`src/rtl/reset_sequencer.sv`:
```
// Reset sequencer: holds NUM_CH downstream reset domains low for a fixed
// interval, waits for fabric/MSS ready, then releases the domains one at a
// time in index order with a fixed stagger. It retries when ready times out,
// accepts a software re-reset request, and aborts if ready is lost.
module reset_sequencer #(
  parameter int NUM_CH         = 4,
  parameter int HOLD_CYCLES    = 10,
  parameter int STAGE_GAP      = 4,
  parameter int TIMEOUT_CYCLES = 1000,
  parameter int CNT_W          = 16
) (
  input  logic              SYSCLK,
  input  logic              SYSRESET,
  input  logic              ready_in,
  input  logic              sw_req,
  output logic [NUM_CH-1:0] rst_n_out,
  output logic              busy,
  output logic              done,
  output logic              timeout,
  output logic [7:0]        retry_cnt
);

  localparam int STG_W = (NUM_CH > 1) ? $clog2(NUM_CH) : 1;

  typedef enum logic [1:0] {
    HOLD       = 2'd0,
    WAIT_READY = 2'd1,
    RELEASE    = 2'd2,
    RUN        = 2'd3
  } state_t;

  state_t              state_q, state_d;
  logic [CNT_W-1:0]    cnt_q, cnt_d;
  logic [STG_W-1:0]    stage_q, stage_d;
  logic [STG_W:0]      stage_inc;
  logic [NUM_CH-1:0]   rst_n_d;
  logic                busy_d, done_d, timeout_d;
  logic [7:0]          retry_d;

  // The incremented stage is one bit wider so the last-stage compare never wraps.
  assign stage_inc = {1'b0, stage_q} + {{STG_W{1'b0}}, 1'b1};

  // Next-state and next-output logic; priority: sw_req, ready loss, timeout, normal.
  always_comb begin
    // NOTE: every variable gets a default before any branch so no latch is inferred.
    state_d   = state_q;
    cnt_d     = cnt_q;
    stage_d   = stage_q;
    rst_n_d   = rst_n_out;
    timeout_d = timeout;
    retry_d   = retry_cnt;

    if (sw_req || (!ready_in && (state_q == RELEASE || state_q == RUN))) begin
      state_d = HOLD;
      cnt_d   = '0;
      stage_d = '0;
      rst_n_d = '0;
    end else begin
      unique case (state_q)
        HOLD: begin
          if (cnt_q == CNT_W'(HOLD_CYCLES - 1)) begin
            state_d = WAIT_READY;
            cnt_d   = '0;
          end else begin
            cnt_d = cnt_q + 1'b1;
          end
        end
        WAIT_READY: begin
          if (ready_in) begin
            cnt_d      = '0;
            stage_d    = '0;
            rst_n_d[0] = 1'b1;
            if (NUM_CH == 1) state_d = RUN;
            else             state_d = RELEASE;
          end else if (cnt_q == CNT_W'(TIMEOUT_CYCLES - 1)) begin
            state_d   = HOLD;
            cnt_d     = '0;
            timeout_d = 1'b1;
            if (retry_cnt != 8'hFF) retry_d = retry_cnt + 8'd1;
          end else begin
            cnt_d = cnt_q + 1'b1;
          end
        end
        RELEASE: begin
          if (cnt_q == CNT_W'(STAGE_GAP - 1)) begin
            cnt_d   = '0;
            stage_d = stage_inc[STG_W-1:0];
            for (int i = 0; i < NUM_CH; i++) begin
              if (stage_inc == (STG_W+1)'(i)) rst_n_d[i] = 1'b1;
            end
            if (stage_inc == (STG_W+1)'(NUM_CH - 1)) state_d = RUN;
          end else begin
            cnt_d = cnt_q + 1'b1;
          end
        end
        RUN: begin
          // Domains stay released until sw_req or ready loss.
        end
        default: begin
          state_d = HOLD;
          cnt_d   = '0;
          rst_n_d = '0;
        end
      endcase
    end

    busy_d = (state_d != RUN);
    done_d = (state_d == RUN);
  end

  // State, counter and registered outputs with synchronous active-high reset.
  always_ff @(posedge SYSCLK) begin
    // NOTE: sequential state uses non-blocking assignments so all registers
    // update together from values sampled at the same edge.
    if (SYSRESET) begin
      state_q   <= HOLD;
      cnt_q     <= '0;
      stage_q   <= '0;
      rst_n_out <= '0;
      busy      <= 1'b1;
      done      <= 1'b0;
      timeout   <= 1'b0;
      retry_cnt <= 8'd0;
    end else begin
      state_q   <= state_d;
      cnt_q     <= cnt_d;
      stage_q   <= stage_d;
      rst_n_out <= rst_n_d;
      busy      <= busy_d;
      done      <= done_d;
      timeout   <= timeout_d;
      retry_cnt <= retry_d;
    end
  end

endmodule

```
`config.mk`:
```
export PLATFORM = ihp-sg13g2
export DESIGN_NAME = reset_sequencer
export DESIGN_NICKNAME = d
export VERILOG_FILES = /design/src/rtl/reset_sequencer.sv
export SDC_FILE = /design/constraint.sdc
export NUM_CORES = 1
export LEC_CHECK = 0
export BUFFER_PORTS_ARGS = -buffer_cell sg13g2_buf_4
export CAP_MARGIN = 40
export CORE_AREA = 18 18 96 99
export DETAILED_ROUTE_END_ITERATION = 10
export DIE_AREA = 0 0 114 117
export GPL_ROUTABILITY_DRIVEN = 0
export PLACE_DENSITY = 0.79
export RECOVER_POWER = 50
export SETUP_SLACK_MARGIN = 0.02
export SKIP_LAST_GASP = 1
export SYNTH_ARGS = -nofsm -noshare
export SYNTH_HDL_FRONTEND = slang
export SYNTH_SLANG_ARGS = --single-unit
```
`constraint.sdc`:
```
create_clock -name SYSCLK -period 1.4 [get_ports SYSCLK]
set_input_delay 0.35 -clock SYSCLK [delete_from_list [all_inputs] [get_ports SYSCLK]]
set_output_delay 0.35 -clock SYSCLK [all_outputs]
set_load 0.01 [all_outputs]
```
`ihp-sg13g2_excerpts/config.mk`:
```
# From ihp-sg13g2/config.mk (excerpt)
# A value set with ?= is a default, which the design's own settings replace.
export DONT_USE_CELLS += \
sg13g2_lgcp_1 \
sg13g2_sighold \
sg13g2_slgcp_1 \
sg13g2_dfrbp_2
export MIN_ROUTING_LAYER    ?= Metal2
export MAX_ROUTING_LAYER    ?= Metal5
```
`ihp-sg13g2_excerpts/tech.lef`:
```
# From ihp-sg13g2/lef/sg13g2_tech.lef (excerpt)
LAYER Metal2
  TYPE ROUTING ;
  DIRECTION VERTICAL ;
  PITCH 0.48 ;
  WIDTH 0.20 ;
END Metal2
LAYER Metal3
  TYPE ROUTING ;
  DIRECTION HORIZONTAL ;
  PITCH 0.42 ;
  WIDTH 0.20 ;
END Metal3
LAYER Metal4
  TYPE ROUTING ;
  DIRECTION VERTICAL ;
  PITCH 0.48 ;
  WIDTH 0.20 ;
END Metal4
LAYER Metal5
  TYPE ROUTING ;
  DIRECTION HORIZONTAL ;
  PITCH 0.42 ;
  WIDTH 0.20 ;
END Metal5
# From ihp-sg13g2/lef/sg13g2_stdcell.lef (excerpt)
SITE CoreSite
  CLASS CORE ;
  SIZE 0.48 BY 3.78 ;
END CoreSite
```
`ihp-sg13g2_excerpts/setRC.tcl`:
```
# From ihp-sg13g2/setRC.tcl (excerpt)
# Resistance in kohm and capacitance in pF, per um of wire. Final timing uses extracted values instead.
set_layer_rc -layer Metal2 -resistance 2.53519E-03 -capacitance 1.69121E-04
set_layer_rc -layer Metal3 -resistance 1.54329E-03 -capacitance 1.82832E-04
set_layer_rc -layer Metal4 -resistance 6.31424E-04 -capacitance 1.66454E-04
set_layer_rc -layer Metal5 -resistance 6.84051E-04 -capacitance 8.57431E-05
set_wire_rc -signal -resistance 2.07259E-03 -capacitance 1.73072E-04
set_wire_rc -clock -resistance 2.48603E-03 -capacitance 1.44812E-04
```
`ihp-sg13g2_excerpts/cells.lib`:
```
/* Excerpt of the cell library that the flow read, with its values unchanged. Cells: for some kinds
   of gate, the type with the most instances after synthesis of run 1. Some cells of the worst setup
   path after synthesis of run 1 are included. Some of that path's arcs have their delay table, in
   full. The other tables are samples, cut to their first index points. Everything else is left out.
   */
/* ihp-sg13g2/lib/sg13g2_stdcell_typ_1p20V_25C.lib */
library (sg13g2_stdcell_typ_1p20V_25C) {
  delay_model : table_lookup;
  capacitive_load_unit (1,pf);
  leakage_power_unit : "1pW";
  time_unit : "1ns";
  voltage_unit : "1V";
  nom_temperature : 25;
  nom_voltage : 1.2;
  operating_conditions (sg13g2_stdcell_typ_1p20V_25C) {
    process : 1;
    temperature : 25;
    voltage : 1.2;
  }
  lu_table_template (TIMING_DELAY_7x7ds1) {
    variable_1 : input_net_transition;
    variable_2 : total_output_net_capacitance;
  }
  power_lut_template (passive_POWER_7x1ds1) {
    variable_1 : input_transition_time;
  }
  cell (sg13g2_a21oi_1) {
    area : 9.072;
    cell_leakage_power : 114.477;
    pin (Y) {
      direction : "output";
      function : "!((A1*A2)+B1)";
    }
    pin (A1) {
      direction : "input";
      capacitance : 0.00301392;
      rise_capacitance : 0.00298592;
      fall_capacitance : 0.00304192;
    }
    pin (A2) {
      direction : "input";
      capacitance : 0.00304949;
      rise_capacitance : 0.00309582;
      fall_capacitance : 0.00300316;
    }
    pin (B1) {
      direction : "input";
      capacitance : 0.00287829;
      rise_capacitance : 0.0029488;
      fall_capacitance : 0.00280779;
    }
  }
  cell (sg13g2_dfrbpq_1) {
    area : 48.9888;
    cell_leakage_power : 510.516;
    pin (Q) {
      direction : "output";
      function : "IQ";
    }
    pin (CLK) {
      direction : "input";
      capacitance : 0.00276968;
      rise_capacitance : 0.00296935;
      fall_capacitance : 0.00253673;
      internal_power () {
        rise_power (passive_POWER_7x1ds1) {
          index_1 ("0.0186, 0.0966");
          values ( \
            "0.0110468, 0.0106605" \
          );
        }
      }
    }
    pin (D) {
      direction : "input";
      capacitance : 0.00141962;
      rise_capacitance : 0.00140953;
      fall_capacitance : 0.00142972;
    }
    pin (RESET_B) {
      direction : "input";
      capacitance : 0.00508666;
      rise_capacitance : 0.00509659;
      fall_capacitance : 0.00507838;
    }
    ff (IQ,IQN) {
      clear : "RESET_B'";
      clocked_on : "CLK";
      next_state : "D";
    }
  }
  cell (sg13g2_nand2_1) {
    area : 7.2576;
    cell_leakage_power : 81.2456;
    pin (Y) {
      direction : "output";
      function : "!(A*B)";
    }
    pin (A) {
      direction : "input";
      capacitance : 0.00288593;
      rise_capacitance : 0.00292764;
      fall_capacitance : 0.00284422;
    }
    pin (B) {
      direction : "input";
      capacitance : 0.00297812;
      rise_capacitance : 0.00309603;
      fall_capacitance : 0.0028602;
    }
  }
  cell (sg13g2_nand4_1) {
    area : 10.8864;
    pin (Y) {
      direction : "output";
      function : "!(A*B*C*D)";
      timing () {
        related_pin : "D";
        timing_sense : negative_unate;
        timing_type : combinational;
        cell_fall (TIMING_DELAY_7x7ds1) {
          index_1 ("0.0186, 0.0966, 0.174, 0.3294, 0.6408, 1.263, 2.5074");
          index_2 ("0.001, 0.0234, 0.039, 0.0648, 0.108, 0.18, 0.3");
          values ( \
            "0.0829563, 0.26089, 0.383439, 0.585524, 0.924268, 1.4886, 2.429", \
            "0.108794, 0.289985, 0.412895, 0.615797, 0.954387, 1.51909, 2.45905", \
            "0.1265, 0.313436, 0.436884, 0.639755, 0.978807, 1.54337, 2.48389", \
            "0.15249, 0.354015, 0.480567, 0.684932, 1.02435, 1.58912, 2.53059", \
            "0.187634, 0.422377, 0.557601, 0.77073, 1.11463, 1.68012, 2.62139", \
            "0.228723, 0.531543, 0.685669, 0.918641, 1.28188, 1.86062, 2.80524", \
            "0.284925, 0.693449, 0.885356, 1.15815, 1.56272, 2.18255, 3.1595" \
          );
        }
      }
    }
    pin (A) {
      direction : "input";
      capacitance : 0.00287103;
      rise_capacitance : 0.00290247;
      fall_capacitance : 0.00283958;
    }
    pin (B) {
      direction : "input";
      capacitance : 0.00301034;
      rise_capacitance : 0.00310698;
      fall_capacitance : 0.00291369;
    }
    pin (C) {
      direction : "input";
      capacitance : 0.00302907;
      rise_capacitance : 0.00313842;
      fall_capacitance : 0.00291972;
    }
    pin (D) {
      direction : "input";
      capacitance : 0.00299934;
      rise_capacitance : 0.00312127;
      fall_capacitance : 0.00287742;
    }
  }
  cell (sg13g2_nor2_1) {
    area : 7.2576;
    cell_leakage_power : 82.9235;
    pin (Y) {
      direction : "output";
      function : "!(A+B)";
    }
    pin (A) {
      direction : "input";
      capacitance : 0.00304068;
      rise_capacitance : 0.00301218;
      fall_capacitance : 0.00306918;
    }
    pin (B) {
      direction : "input";
      capacitance : 0.00291906;
      rise_capacitance : 0.00299277;
      fall_capacitance : 0.00284534;
    }
  }
  cell (sg13g2_nor4_2) {
    area : 21.7728;
    pin (Y) {
      direction : "output";
      function : "!(A+B+C+D)";
      timing () {
        related_pin : "B";
        timing_sense : negative_unate;
        timing_type : combinational;
        cell_rise (TIMING_DELAY_7x7ds1) {
          index_1 ("0.0186, 0.0966, 0.174, 0.3294, 0.6408, 1.263, 2.5074");
          index_2 ("0.001, 0.0468, 0.078, 0.1296, 0.216, 0.36, 0.6");
          values ( \
            "0.106402, 0.381209, 0.565723, 0.870422, 1.38039, 2.23012, 3.64633", \
            "0.131772, 0.407908, 0.592791, 0.898184, 1.40872, 2.25888, 3.6756", \
            "0.148284, 0.429142, 0.614416, 0.91995, 1.43094, 2.28123, 3.69725", \
            "0.171035, 0.469407, 0.655678, 0.961455, 1.47611, 2.32276, 3.73989", \
            "0.198486, 0.541047, 0.735455, 1.04524, 1.55715, 2.40812, 3.82583", \
            "0.229612, 0.652975, 0.869757, 1.19948, 1.724, 2.5772, 3.99471", \
            "0.283305, 0.82364, 1.08197, 1.45514, 2.02385, 2.90841, 4.33699" \
          );
        }
      }
    }
    pin (A) {
      direction : "input";
      capacitance : 0.00575888;
      rise_capacitance : 0.00569235;
      fall_capacitance : 0.0058254;
    }
    pin (B) {
      direction : "input";
      capacitance : 0.00571716;
      rise_capacitance : 0.00569981;
      fall_capacitance : 0.0057345;
    }
    pin (C) {
      direction : "input";
      capacitance : 0.00567206;
      rise_capacitance : 0.00570015;
      fall_capacitance : 0.00564397;
    }
    pin (D) {
      direction : "input";
      capacitance : 0.00553397;
      rise_capacitance : 0.00571868;
      fall_capacitance : 0.00534926;
    }
  }
  cell (sg13g2_xor2_1) {
    area : 14.5152;
    cell_leakage_power : 184.817;
    pin (X) {
      direction : "output";
      function : "(A^B)";
    }
    pin (A) {
      direction : "input";
      capacitance : 0.00574527;
      rise_capacitance : 0.00581365;
      fall_capacitance : 0.00567688;
    }
    pin (B) {
      direction : "input";
      capacitance : 0.00513561;
      rise_capacitance : 0.00521677;
      fall_capacitance : 0.00505445;
    }
  }
}
```
# Use of the excerpt's cells after synthesis of run 1
[synth_cell_usage]
columns = ["cell", "n", "area_um2"]
rows = [
  ["dfrbpq_1", 35, 1714.6],
  ["nor2_1", 23, 166.9],
  ["a21oi_1", 15, 136.1],
  ["nand2_1", 14, 101.6],
  ["xor2_1", 11, 159.7],
  ["nand4_1", 11, 119.8],
  ["nor4_2", 2, 43.5],
  ["other types (27)", 94, 961.6],
  ["all cells", 205, 3403.8],
]

# Worst setup path after synthesis of run 1, arc by arc
# OpenSTA, ideal clock, no wires.
[synth_path_start]
path_kind = "input-to-reg"
port_arrival_ns = 0.3500
[synth_path_arcs]
columns = ["cell", "pins", "edge_in_out", "input_slew_ns", "fanout", "output_load_pF", "arc_delay_ns"]
rows = [
  ["or2_2", "B->X", "fall->fall", 0.0000, 2, 0.0088, 0.1194],
  ["nor4_2", "B->Y", "fall->rise", 0.0417, 1, 0.0031, 0.1267],
  ["nand4_1", "D->Y", "rise->fall", 0.1035, 1, 0.0036, 0.1310],
  ["buf_4", "A->X", "fall->fall", 0.0821, 10, 0.0323, 0.1149],
  ["nor3_2", "C->Y", "fall->rise", 0.0409, 1, 0.0051, 0.0716],
  ["mux2_1", "S->X", "rise->fall", 0.0914, 1, 0.0014, 0.1710],
]
[synth_path_end]
t_arrival_ns = 1.0846
t_required_ns = 1.2782
setup_slack_ns = 0.1936

==> summary.txt, run 1 <==
Outcome
  – Status: completed

Critical path
  – Data arrival time of the worst path: 1.40 ns
  – Setup crit end: retry_cnt[1]
  – Worst EP required: 1.50 ns
  – Largest fanout on the critical path: 8
  – Worst R2R Start: cnt_q[0]
  – Crit path launch type: flop
  – Worst Setup End Kind: flop
  – FF-to-FF End: retry_cnt[1]
  – Critical path's slowest cell: dfrbpq_1
  – Top delay family on crit path: buffers and inverters
  – Critical path buffer and inverter count: 3
  – Reg2reg path depth: 8
  – CP Cell Sequence: nand3b_1 -> buf_4 -> nor4_2 -> nand4_1 -> buf_1 -> buf_1 -> o21ai_1 -> a21oi_1
  – Slowest Stage Delay on Critical Path: 0.25 ns
  – Most frequent CP cell: buf_1
  – Worst R2R Setup Slack: 0.11 ns
  – Crit path from: cnt_q[0]
  – CP Depth: 8
  – Worst Setup Path Type: reg2reg

Synthesis
  – Sequential area share after synthesis: 0.5037
  – Synthesized flop and latch total: 35
  – Cells after synthesis: 205
  – Synthesis Warnings: 1
  – Main synth FF type: dfrbpq_1
  – Yosys cell types: 34
  – Syn_area_per_cell: 16.60 µm²
  – Mapped cell area: 3404 µm²

Worst hold path
  – Hold WC Path Type: reg2reg

Power and ir drop
  – Post-layout power: 0.001872 W
  – Ratio of total power to cell area: 457.7 nW/µm²
  – Max VDD drop: 3.240 mV
  – Pleak: 146.5 nW

Floorplanning
  – Horiz. Die Dim: 114 µm
  – Die height: 117 µm
  – Die area: 13340 µm²
  – Ports: 19
  – Core Rows: 21
  – Initial core utilization: 0.5514
  – Core ar.: 6173 µm²
  – Tapcells inserted: 0

Drt
  – Final ANT Viol Nets: 0
  – Vias per cell: 5.645
  – Initial DRC Count: 105
  – DR WL/cell: 18.47 µm
  – # DRC: 0
  – Router iterations before antenna repair: 4
  – Via count: 1575
  – Final wirelength: 5154 µm

Final layout
  – Fill cells: 312
  – Nets: 280
  – Non-Filler Instances: 279
  – Area grow syn2layout: 20.15%
  – Share of layout cells above drive strength 1: 0.08961
  – # diodes: 0
  – Finished Core Util: 0.6626

Clock network
  – Clock buffer depth: 2
  – Worst skew pair latency: 0.23 ns
  – TritonCTS buffer count: 9
  – Htree depth: 3
  – Resized cells post-CTS: 0
  – CTS Sinks: 35
  – CTS Root Cell: buf_4
  – CTS tree: done
  – Clk pin slew, worst setup/hold paths: 0.04 ns

Timing
  – Rel. slew slack: 0.8811
  – Final setup vio count: 0
  – Worst slew pin tran: 0.2982 ns
  – Setup TNS: 0 ns
  – Post-route minimum period: 1.293 ns
  – Final hold vios: 0
  – Clock Skew: 0.004509 ns
  – Fmax: 773.6 MHz
  – Hold Slack: 0.2797 ns
  – Final Cycle Share: 0.9233
  – Unrepaired setup endpoints after global routing: false
  – Max-fanout violation count: 0
  – Slew Viols, Final: 0

Place
  – Placed Instances: 264
  – DP HPWL: 3877 µm
  – Port bufs: 18

GRT
  – First-pass GRT wire length: 8618 µm
  – Largest net degree at the start of global routing: 9
  – Initial antenna violation count: 0
  – Remaining Overflow, GRT: 0
  – Vias in the first global route: 1503
  – Total track usage: 0.05754

Flow run
  – Max-Cap Viols: 0
## worst min-delay path by stage
stage,cells after the start,endpoint,start
2_1_floorplan,2,rst_n_out[1],rst_n_out[1]
3_3_place_gp,2,rst_n_out[3],rst_n_out[3]
3_5_place_dp,2,rst_n_out[3],rst_n_out[3]
4_1_cts,2,retry_cnt[7],SYSRESET
5_1_grt,2,retry_cnt[7],SYSRESET
6_report,2,rst_n_out[3],rst_n_out[3]
## sequential cells by signal, indices dropped and copies added, names as in the netlist
name	flops
cnt_q	16
stage_q	2
busy	1
rst_n_out	4
timeout	1
done	1
retry_cnt	8
state_q	2
## per-layer routing
layer   vias to the layer above  wire length, µm  GRT usage  part of all wire
Metal1                      854                -          -                 -
Metal2                      700             2934     0.1514              0.57
Metal3                       21             2160    0.08502              0.42
Metal4                        0               59          0             0.011
Metal5                        -                0          0                 0
## worst reg2reg max path: cells and delay by family (launching register included)
family | cells | stage delay [ns]
buf+inv | 3 | 0.40
compound gates | 2 | 0.17
simple gates | 3 | 0.36
flops | 1 | 0.25
## cell families (layout without fill, tap and decap cells)
| kind of cell | Yosys count | after routing | share of synthesized area |
|---|---|---|---|
| flops | 35 | 35 | 0.5037 |
| simple gates | 110 | 110 | 0.3124 |
| mux | 2 | 2 | 0.01066 |
| other cells | 1 | 35 | 0.002132 |
| buf+inv | 18 | 58 | 0.04211 |
| xor+xnor | 14 | 14 | 0.05970 |
| compound gates | 25 | 25 | 0.06930 |
## report_power, final
group	switching, W	internal [W]
logic	0.0000291	0.0000123
clock network	0.000233	0.000246
registers	0.00000243	0.00135
total	0.000265	0.00161
## through the flow
| step | instance area [µm²] | worst slack [ns] |
|---|---|---|
| after floorplan | 3651 | 0.1936 |
| after global placement | 3932 | 0.06087 |
| after detailed placement | 3932 | 0.02124 |
| after CTS | 4090 | 0.08830 |
| after global routing | 4090 | 0.01109 |
| final | 4090 | 0.1073 |
## synth_stat cells, types with 2 or more instances
| master | n | share of area |
|---|---|---|
| buf_4 | 3 | 0.013 |
| nand2_1 | 14 | 0.030 |
| xnor2_1 | 3 | 0.013 |
| dfrbpq_1 | 35 | 0.50 |
| nand3b_1 | 2 | 0.0075 |
| nor2_1 | 23 | 0.049 |
| or3_1 | 6 | 0.022 |
| nand2b_1 | 3 | 0.0080 |
| a21oi_1 | 15 | 0.040 |
| inv_1 | 11 | 0.018 |
| mux2_1 | 2 | 0.011 |
| nand3_1 | 11 | 0.029 |
| nor4_1 | 5 | 0.016 |
| and4_1 | 2 | 0.0085 |
| nor4_2 | 2 | 0.013 |
| o21ai_1 | 8 | 0.021 |
| buf_2 | 2 | 0.0053 |
| or3_2 | 2 | 0.0085 |
| and2_1 | 4 | 0.011 |
| nor3_1 | 11 | 0.029 |
| nor2b_1 | 4 | 0.011 |
| or2_1 | 3 | 0.0080 |
| xor2_1 | 11 | 0.047 |
| nor2_2 | 3 | 0.0096 |
| nand4_1 | 11 | 0.035 |
## cells in the final DEF, fill, tap and decap left out, drive strengths merged
cell	netlist	final
a21o	2	2
a21oi	15	15
and2	4	4
and4	3	3
buf	6	29
dfrbpq	35	35
dlygate4sd2	1	13
inv	11	16
mux2	2	2
nand2	14	14
nand2b	3	3
nand3	11	11
nand3b	2	2
nand4	11	11
nor2	26	26
nor2b	4	4
nor3	12	12
nor4	7	7
o21ai	8	8
or2	4	4
or3	8	8
or4	1	1
tiehi	1	35
xnor2	3	3
xor2	11	11
## repair_timing
action                     4_1_cts  5_1_grt
setup endpoints to repair        0       11
hold buffers                     0        0
setup buffers                    0        1
## final cells by class
| class | count | area, µm² | share of cell area |
|---|---|---|---|
| multi-input combinational | 151 | 1539 | 0.3762 |
| clock buffer | 9 | 130.6 | 0.03194 |
| sequential | 35 | 1715 | 0.4193 |
| clock inverter | 5 | 27.22 | 0.006655 |
| timing repair buffer | 33 | 364.7 | 0.08917 |
| inverter | 11 | 59.88 | 0.01464 |
| tie | 35 | 254.0 | 0.06211 |
No activity file was read; power rests on OpenSTA's default activity.
==> run 2: changes to the inputs <==
ABC_AREA = 1   (was default)
PLACE_DENSITY = 0.8   (was 0.79)
==> run 2 against run 1 <==
Fmax grew 6.3%. Critical path type unchanged. Clock skew shrank 0.0015 ns. Sequential cell count is the same. Critical path depth is the same. Setup slack gained 0.076 ns. Sequential share of layout area shrank 0.62 points.
==> summary.txt, run 2 <==
Outcome
  – Status: completed

Drt
  – Via count: 1672
  – Final wirelength: 5668 µm
  – Vias per cell: 5.308
  – DR WL/cell: 17.99 µm
  – Router iterations before antenna repair: 4
  – Final ANT Viol Nets: 0
  – Initial DRC Count: 106
  – # DRC: 0

Timing
  – Final Cycle Share: 0.8688
  – Post-route minimum period: 1.216 ns
  – Setup TNS: 0 ns
  – Hold Slack: 0.2791 ns
  – Unrepaired setup endpoints after global routing: false
  – Rel. slew slack: 0.8978
  – Final hold vios: 0
  – Worst slew pin tran: 0.2563 ns
  – Final setup vio count: 0
  – Slew Viols, Final: 0
  – Max-fanout violation count: 0
  – Clock Skew: 0.003001 ns
  – Fmax: 822.2 MHz

Synthesis
  – Yosys cell types: 26
  – Mapped cell area: 3464 µm²
  – Syn_area_per_cell: 14.14 µm²
  – Most frequent cell after synthesis: inv_1
  – Yosys top cell by area: dfrbpq_1
  – Main combinational cell family by area after synthesis: simple AND/OR/NAND/NOR gates
  – Post-synth top cells: inv_1, dfrbpq_1, nor2_1
  – Top cell type's share of synthesized area: 0.4950
  – Sequential area share after synthesis: 0.4950
  – Post-synthesis simple-gate area fraction: 0.3457
  – Cells after synthesis: 245
  – Synthesized flop and latch total: 35
  – Synthesis Warnings: 1
  – Main synth FF type: dfrbpq_1
  – Largest cells by area after synthesis: dfrbpq_1, nor2_1, nand2_1
  – Post-synthesis xor/xnor area fraction: 0.02095
  – Post-synthesis compound-gate area fraction: 0.06653
  – Post-synthesis mux area share: 0

Final layout
  – Nets: 316
  – # diodes: 0
  – Area grow syn2layout: 19.85%
  – Non-Filler Instances: 315
  – Largest register FFs: 16
  – Leading cell type in the layout, fill and taps excluded: inv_1
  – Share of layout cells above drive strength 1: 0.07302
  – Most frequent cells in the layout: inv_1, dfrbpq_1, tiehi, nor2_1, nand2_1
  – Finished Core Util: 0.6725
  – Biggest register: cnt_q
  – Fill cells: 323
  – Top Registers: cnt_q: 16 flops, retry_cnt: 8 flops, rst_n_out: 4 flops

Clock network
  – CTS Sinks: 35
  – CTS Root Cell: buf_4
  – Resized cells post-CTS: 0
  – Worst skew pair latency: 0.22 ns
  – Clock buffer depth: 2
  – TritonCTS buffer count: 9
  – CTS tree: done
  – Clk pin slew, worst setup/hold paths: 0.04 ns
  – Htree depth: 3
  – Hold_buf cts: 0
  – Postcts setup bufs: 0

Floorplanning
  – Die area: 13340 µm²
  – Tapcells inserted: 0
  – Initial core utilization: 0.5611
  – Horiz. Die Dim: 114 µm
  – Core ar.: 6173 µm²
  – Ports: 19
  – Die height: 117 µm
  – Core Rows: 21

Critical path
  – Data arrival time of the worst path: 1.33 ns
  – Worst Setup End Kind: flop
  – Largest fanout on the critical path: 7
  – Crit path launch type: flop
  – Worst EP required: 1.51 ns
  – Worst Setup Path Type: reg2reg
  – Worst R2R Start: cnt_q[10]
  – Crit path from: cnt_q[10]

GRT
  – Remaining Overflow, GRT: 0
  – Largest net degree at the start of global routing: 9
  – First-pass GRT wire length: 9576 µm
  – Initial antenna violation count: 0
  – Total track usage: 0.06490
  – Vias in the first global route: 1691

Power and ir drop
  – Max VDD drop: 5.503 mV
  – Ratio of total power to cell area: 450.1 nW/µm²
  – Pleak: 138.3 nW

Flow run
  – Max-Cap Viols: 0

Place
  – DP HPWL: 4411 µm
  – Port bufs: 18
  – Placed Instances: 301

Worst hold path
  – Startpoint of the worst hold path: SYSRESET
  – Hold WC Path Type: in2reg
==> run 2: layout make-up <==
class / instances / area (µm²) / area share
clock buffer: 9 / 130.6 / 0.03147
clock inverter: 5 / 27.22 / 0.006556
inverter: 39 / 219.5 / 0.05288
multi-input combinational: 168 / 1501 / 0.3614
sequential: 35 / 1715 / 0.4130
tie: 35 / 254.0 / 0.06119
timing repair buffer: 24 / 304.8 / 0.07343
==> run 2: cells by family after synthesis <==
kind of cell    after synthesis
compound gates               25
xor+xnor                      5
buf+inv                      41
flops                        35
other cells                   1
simple gates                138
==> run 2: per-stage QoR <==
step / total power [W] / setup slack (ns) / instance area [µm²]
after floorplan: 0.001388 / 0.3843 / 3710
after global placement: 0.001400 / 0.1391 / 3995
after detailed placement: 0.001400 / 0.1593 / 3995
after CTS: 0.001885 / 0.1908 / 4153
after global routing: 0.001935 / 0.02729 / 4151
final: 0.001868 / 0.1837 / 4151
==> run 2: path summary, 6_finish.rpt <==
path | to | slack (ns) | depth (start not counted)
setup / recovery | retry_cnt[4] | 0.18 | 8
hold / removal | timeout | 0.28 | 2
setup reg to reg | retry_cnt[4] | 0.18 | 8
hold reg to reg | rst_n_out[0] | 0.29 | 2
==> run 2: worst max-delay path, cell delays in order, from the launching register on <==
cell and delay, ns:
dfrbpq_1 0.20, nor2_1 0.13, nand3_1 0.16, nor3_2 0.17
nand3_1 0.09, buf_1 0.15, buf_1 0.11, nand2_1 0.04
a21oi_1 0.06
==> run 2: per-layer routing <==
metal   track usage  wire length [µm]
Metal5            0                24
Metal3      0.09364              2289
Metal2       0.1736              3203
Metal4            0               150
==> run 2: power breakdown <==
group	total, W	switching (W)	internal, W
Combinational	0.0000358	0.0000271	0.00000874
Sequential	0.00135	0.00000186	0.00135
Clock	0.000482	0.000236	0.000246
Total	0.00187	0.000265	0.00160
==> run 3: changes to the inputs <==
PLACE_DENSITY = 0.78   (was 0.8)
SETUP_SLACK_MARGIN = 0.3   (was 0.02)
==> run 3 against run 2 <==
Worst hold slack better by 0.0042 ns. Clock skew up 0.0037 ns. Sequential power about the same. Setup slack improved by 0.021 ns. Critical path type unchanged. Critical endpoint is now retry_cnt[0].
==> summary.txt, run 3 (synthesized netlist as in run 2, its figures left out) <==
Floorplanning
  – Horiz. Die Dim: 114 µm
  – Ports: 19
  – Tapcells inserted: 0
  – Initial core utilization: 0.5611
  – Die height: 117 µm
  – Core ar.: 6173 µm²
  – Core Rows: 21
  – Die area: 13340 µm²

Drt
  – Router iterations before antenna repair: 4
  – Final wirelength: 6165 µm
  – Via count: 1824
  – # DRC: 0
  – Final ANT Viol Nets: 0
  – Initial DRC Count: 119
  – DR WL/cell: 18.29 µm
  – Vias per cell: 5.412

Critical path
  – Worst R2R Start: cnt_q[8]
  – CP Depth: 9
  – FF-to-FF End: retry_cnt[0]
  – Worst EP required: 1.51 ns
  – Worst Setup End Kind: flop
  – CP Cell Sequence: nand2_2 -> nor2_2 -> nand2_2 -> nor3_1 -> nand3_1 -> buf_4 -> nor2_2 -> buf_1 -> nor3_2
  – Data arrival time of the worst path: 1.31 ns
  – Worst R2R Setup Slack: 0.20 ns
  – Reg2reg path depth: 9
  – Critical path's slowest cell: dfrbpq_2
  – Crit path launch type: flop
  – Slowest Stage Delay on Critical Path: 0.23 ns
  – Worst Setup Path Type: reg2reg
  – Largest fanout on the critical path: 7
  – Critical path buffer and inverter count: 2
  – Top delay family on crit path: simple AND/OR/NAND/NOR gates

Power and ir drop
  – Net Switching: 0.0002722 W
  – Internal Dissipation: 0.001607 W
  – Post-layout power: 0.001879 W
  – Sequential Power Share: 0.720
  – Switching share of power: 0.1448
  – Clock power share: 0.259
  – Max VDD drop: 4.058 mV
  – Comb power frac: 0.021
  – Pleak: 125.6 nW
  – Ratio of total power to cell area: 422.4 nW/µm²

Final layout
  – Leading cell type in the layout, fill and taps excluded: inv_1
  – Finished Core Util: 0.7208
  – # diodes: 0
  – Top Registers: cnt_q: 16 flops, retry_cnt: 8 flops, rst_n_out: 4 flops
  – Fill cells: 305
  – Area grow syn2layout: 28.44%
  – Most frequent cells in the layout: inv_1, tiehi, nor2_1, buf_1, nand2_1
  – Largest register FFs: 16
  – Biggest register: cnt_q
  – Share of layout cells above drive strength 1: 0.1840
  – Nets: 338

Clock network
  – Clk pin slew, worst setup/hold paths: 0.04 ns
  – CTS Sinks: 35
  – CTS tree: done
  – CTS Root Cell: buf_4
  – TritonCTS buffer count: 9
  – Htree depth: 3
  – Clock buffer depth: 2
  – Worst skew pair latency: 0.23 ns

Timing
  – Unrepaired setup endpoints after global routing: true
  – Rel. slew slack: 0.9164
  – Final setup vio count: 0
  – Max-fanout violation count: 0
  – Post-route minimum period: 1.196 ns
  – Final hold vios: 0
  – Hold Slack: 0.2833 ns
  – Fmax: 836.4 MHz
  – Worst slew pin tran: 0.2097 ns
  – Setup TNS: 0 ns
  – Final Cycle Share: 0.8540
  – Clock Skew: 0.006658 ns
  – Final worst slack: 0.2045 ns
  – Slew Viols, Final: 0

Place
  – DP Worst Slack: 0.1709 ns
  – DP HPWL: 4400 µm
  – Port bufs: 18

Outcome
  – Status: completed

GRT
  – Total track usage: 0.06560
  – Initial antenna violation count: 0
  – Vias in the first global route: 1749
  – First-pass GRT wire length: 9741 µm
  – Remaining Overflow, GRT: 0
  – Largest net degree at the start of global routing: 9

Flow run
  – Max-Cap Viols: 0

Worst hold path
  – Startpoint of the worst hold path: SYSRESET
  – Hold WC Path Type: in2reg
  – Hold Crit Depth: 2
  – Worst Hold End: retry_cnt[2]
[run 3: cell count changes in the layout (fill, tap and decap cells not counted), sizes merged]
cell	change
buf	+25
dlygate4sd2	-3
[run 3: how the worst max path moves through the flow]
| stage | slack (ns) | startpoint | endpoint |
|---|---|---|---|
| floorplan | 0.38 | sw_req | cnt_q[8] |
| global placement | 0.19 | cnt_q[8] | retry_cnt[2] |
| finish | 0.20 | cnt_q[8] | retry_cnt[0] |
| global route | 0.11 | cnt_q[13] | retry_cnt[0] |
| detailed placement | 0.17 | ready_in | retry_cnt[2] |
| CTS | 0.29 | cnt_q[10] | retry_cnt[1] |
[run 3: repair_timing]
| action | 4_1_cts | 5_1_grt |
|---|---|---|
| setup buffers | 6 | 16 |
| pin swaps | 8 | 14 |
| hold buffers | 0 | 0 |
| gates resized for setup | 15 | 29 |
| setup endpoints to repair | 15 | 28 |
[run 3: cell type report]
| type | instances | area [µm²] | share of cell area |
|---|---|---|---|
| Clock buffer | 9 | 130.6 | 0.02936 |
| Clock inverter | 5 | 27.22 | 0.006117 |
| Inverter | 39 | 221.4 | 0.04976 |
| Multi-Input combinational cell | 168 | 1588 | 0.3569 |
| Sequential cell | 35 | 1740 | 0.3911 |
| Tie cell | 35 | 254.0 | 0.05710 |
| Timing Repair Buffer | 46 | 488.1 | 0.1097 |
[run 3: per-layer routing]
metal	part of all wire	wire length (µm)	GRT usage
Metal5	0	0	0
Metal4	0.032	196	0
Metal3	0.42	2614	0.1023
Metal2	0.54	3354	0.1660
[run 3: stage by stage]
step	area (µm²)	std cells
floorplan	3710	279
global placement	3993	301
detailed placement	3993	301
CTS	4267	321
global route	4449	337
finish	4449	337
[run 3: power by group through the flow]
stage | Clock [W] | Sequential, W | Combinational [W]
4_1_cts | 0.000505 | 0.00135 | 0.0000365
6_report | 0.000487 | 0.00135 | 0.0000395
3_3_place_gp | 0 | 0.00137 | 0.0000346
3_5_place_dp | 0 | 0.00137 | 0.0000350
5_1_grt | 0.000547 | 0.00135 | 0.0000453
2_1_floorplan | 0 | 0.00137 | 0.0000224
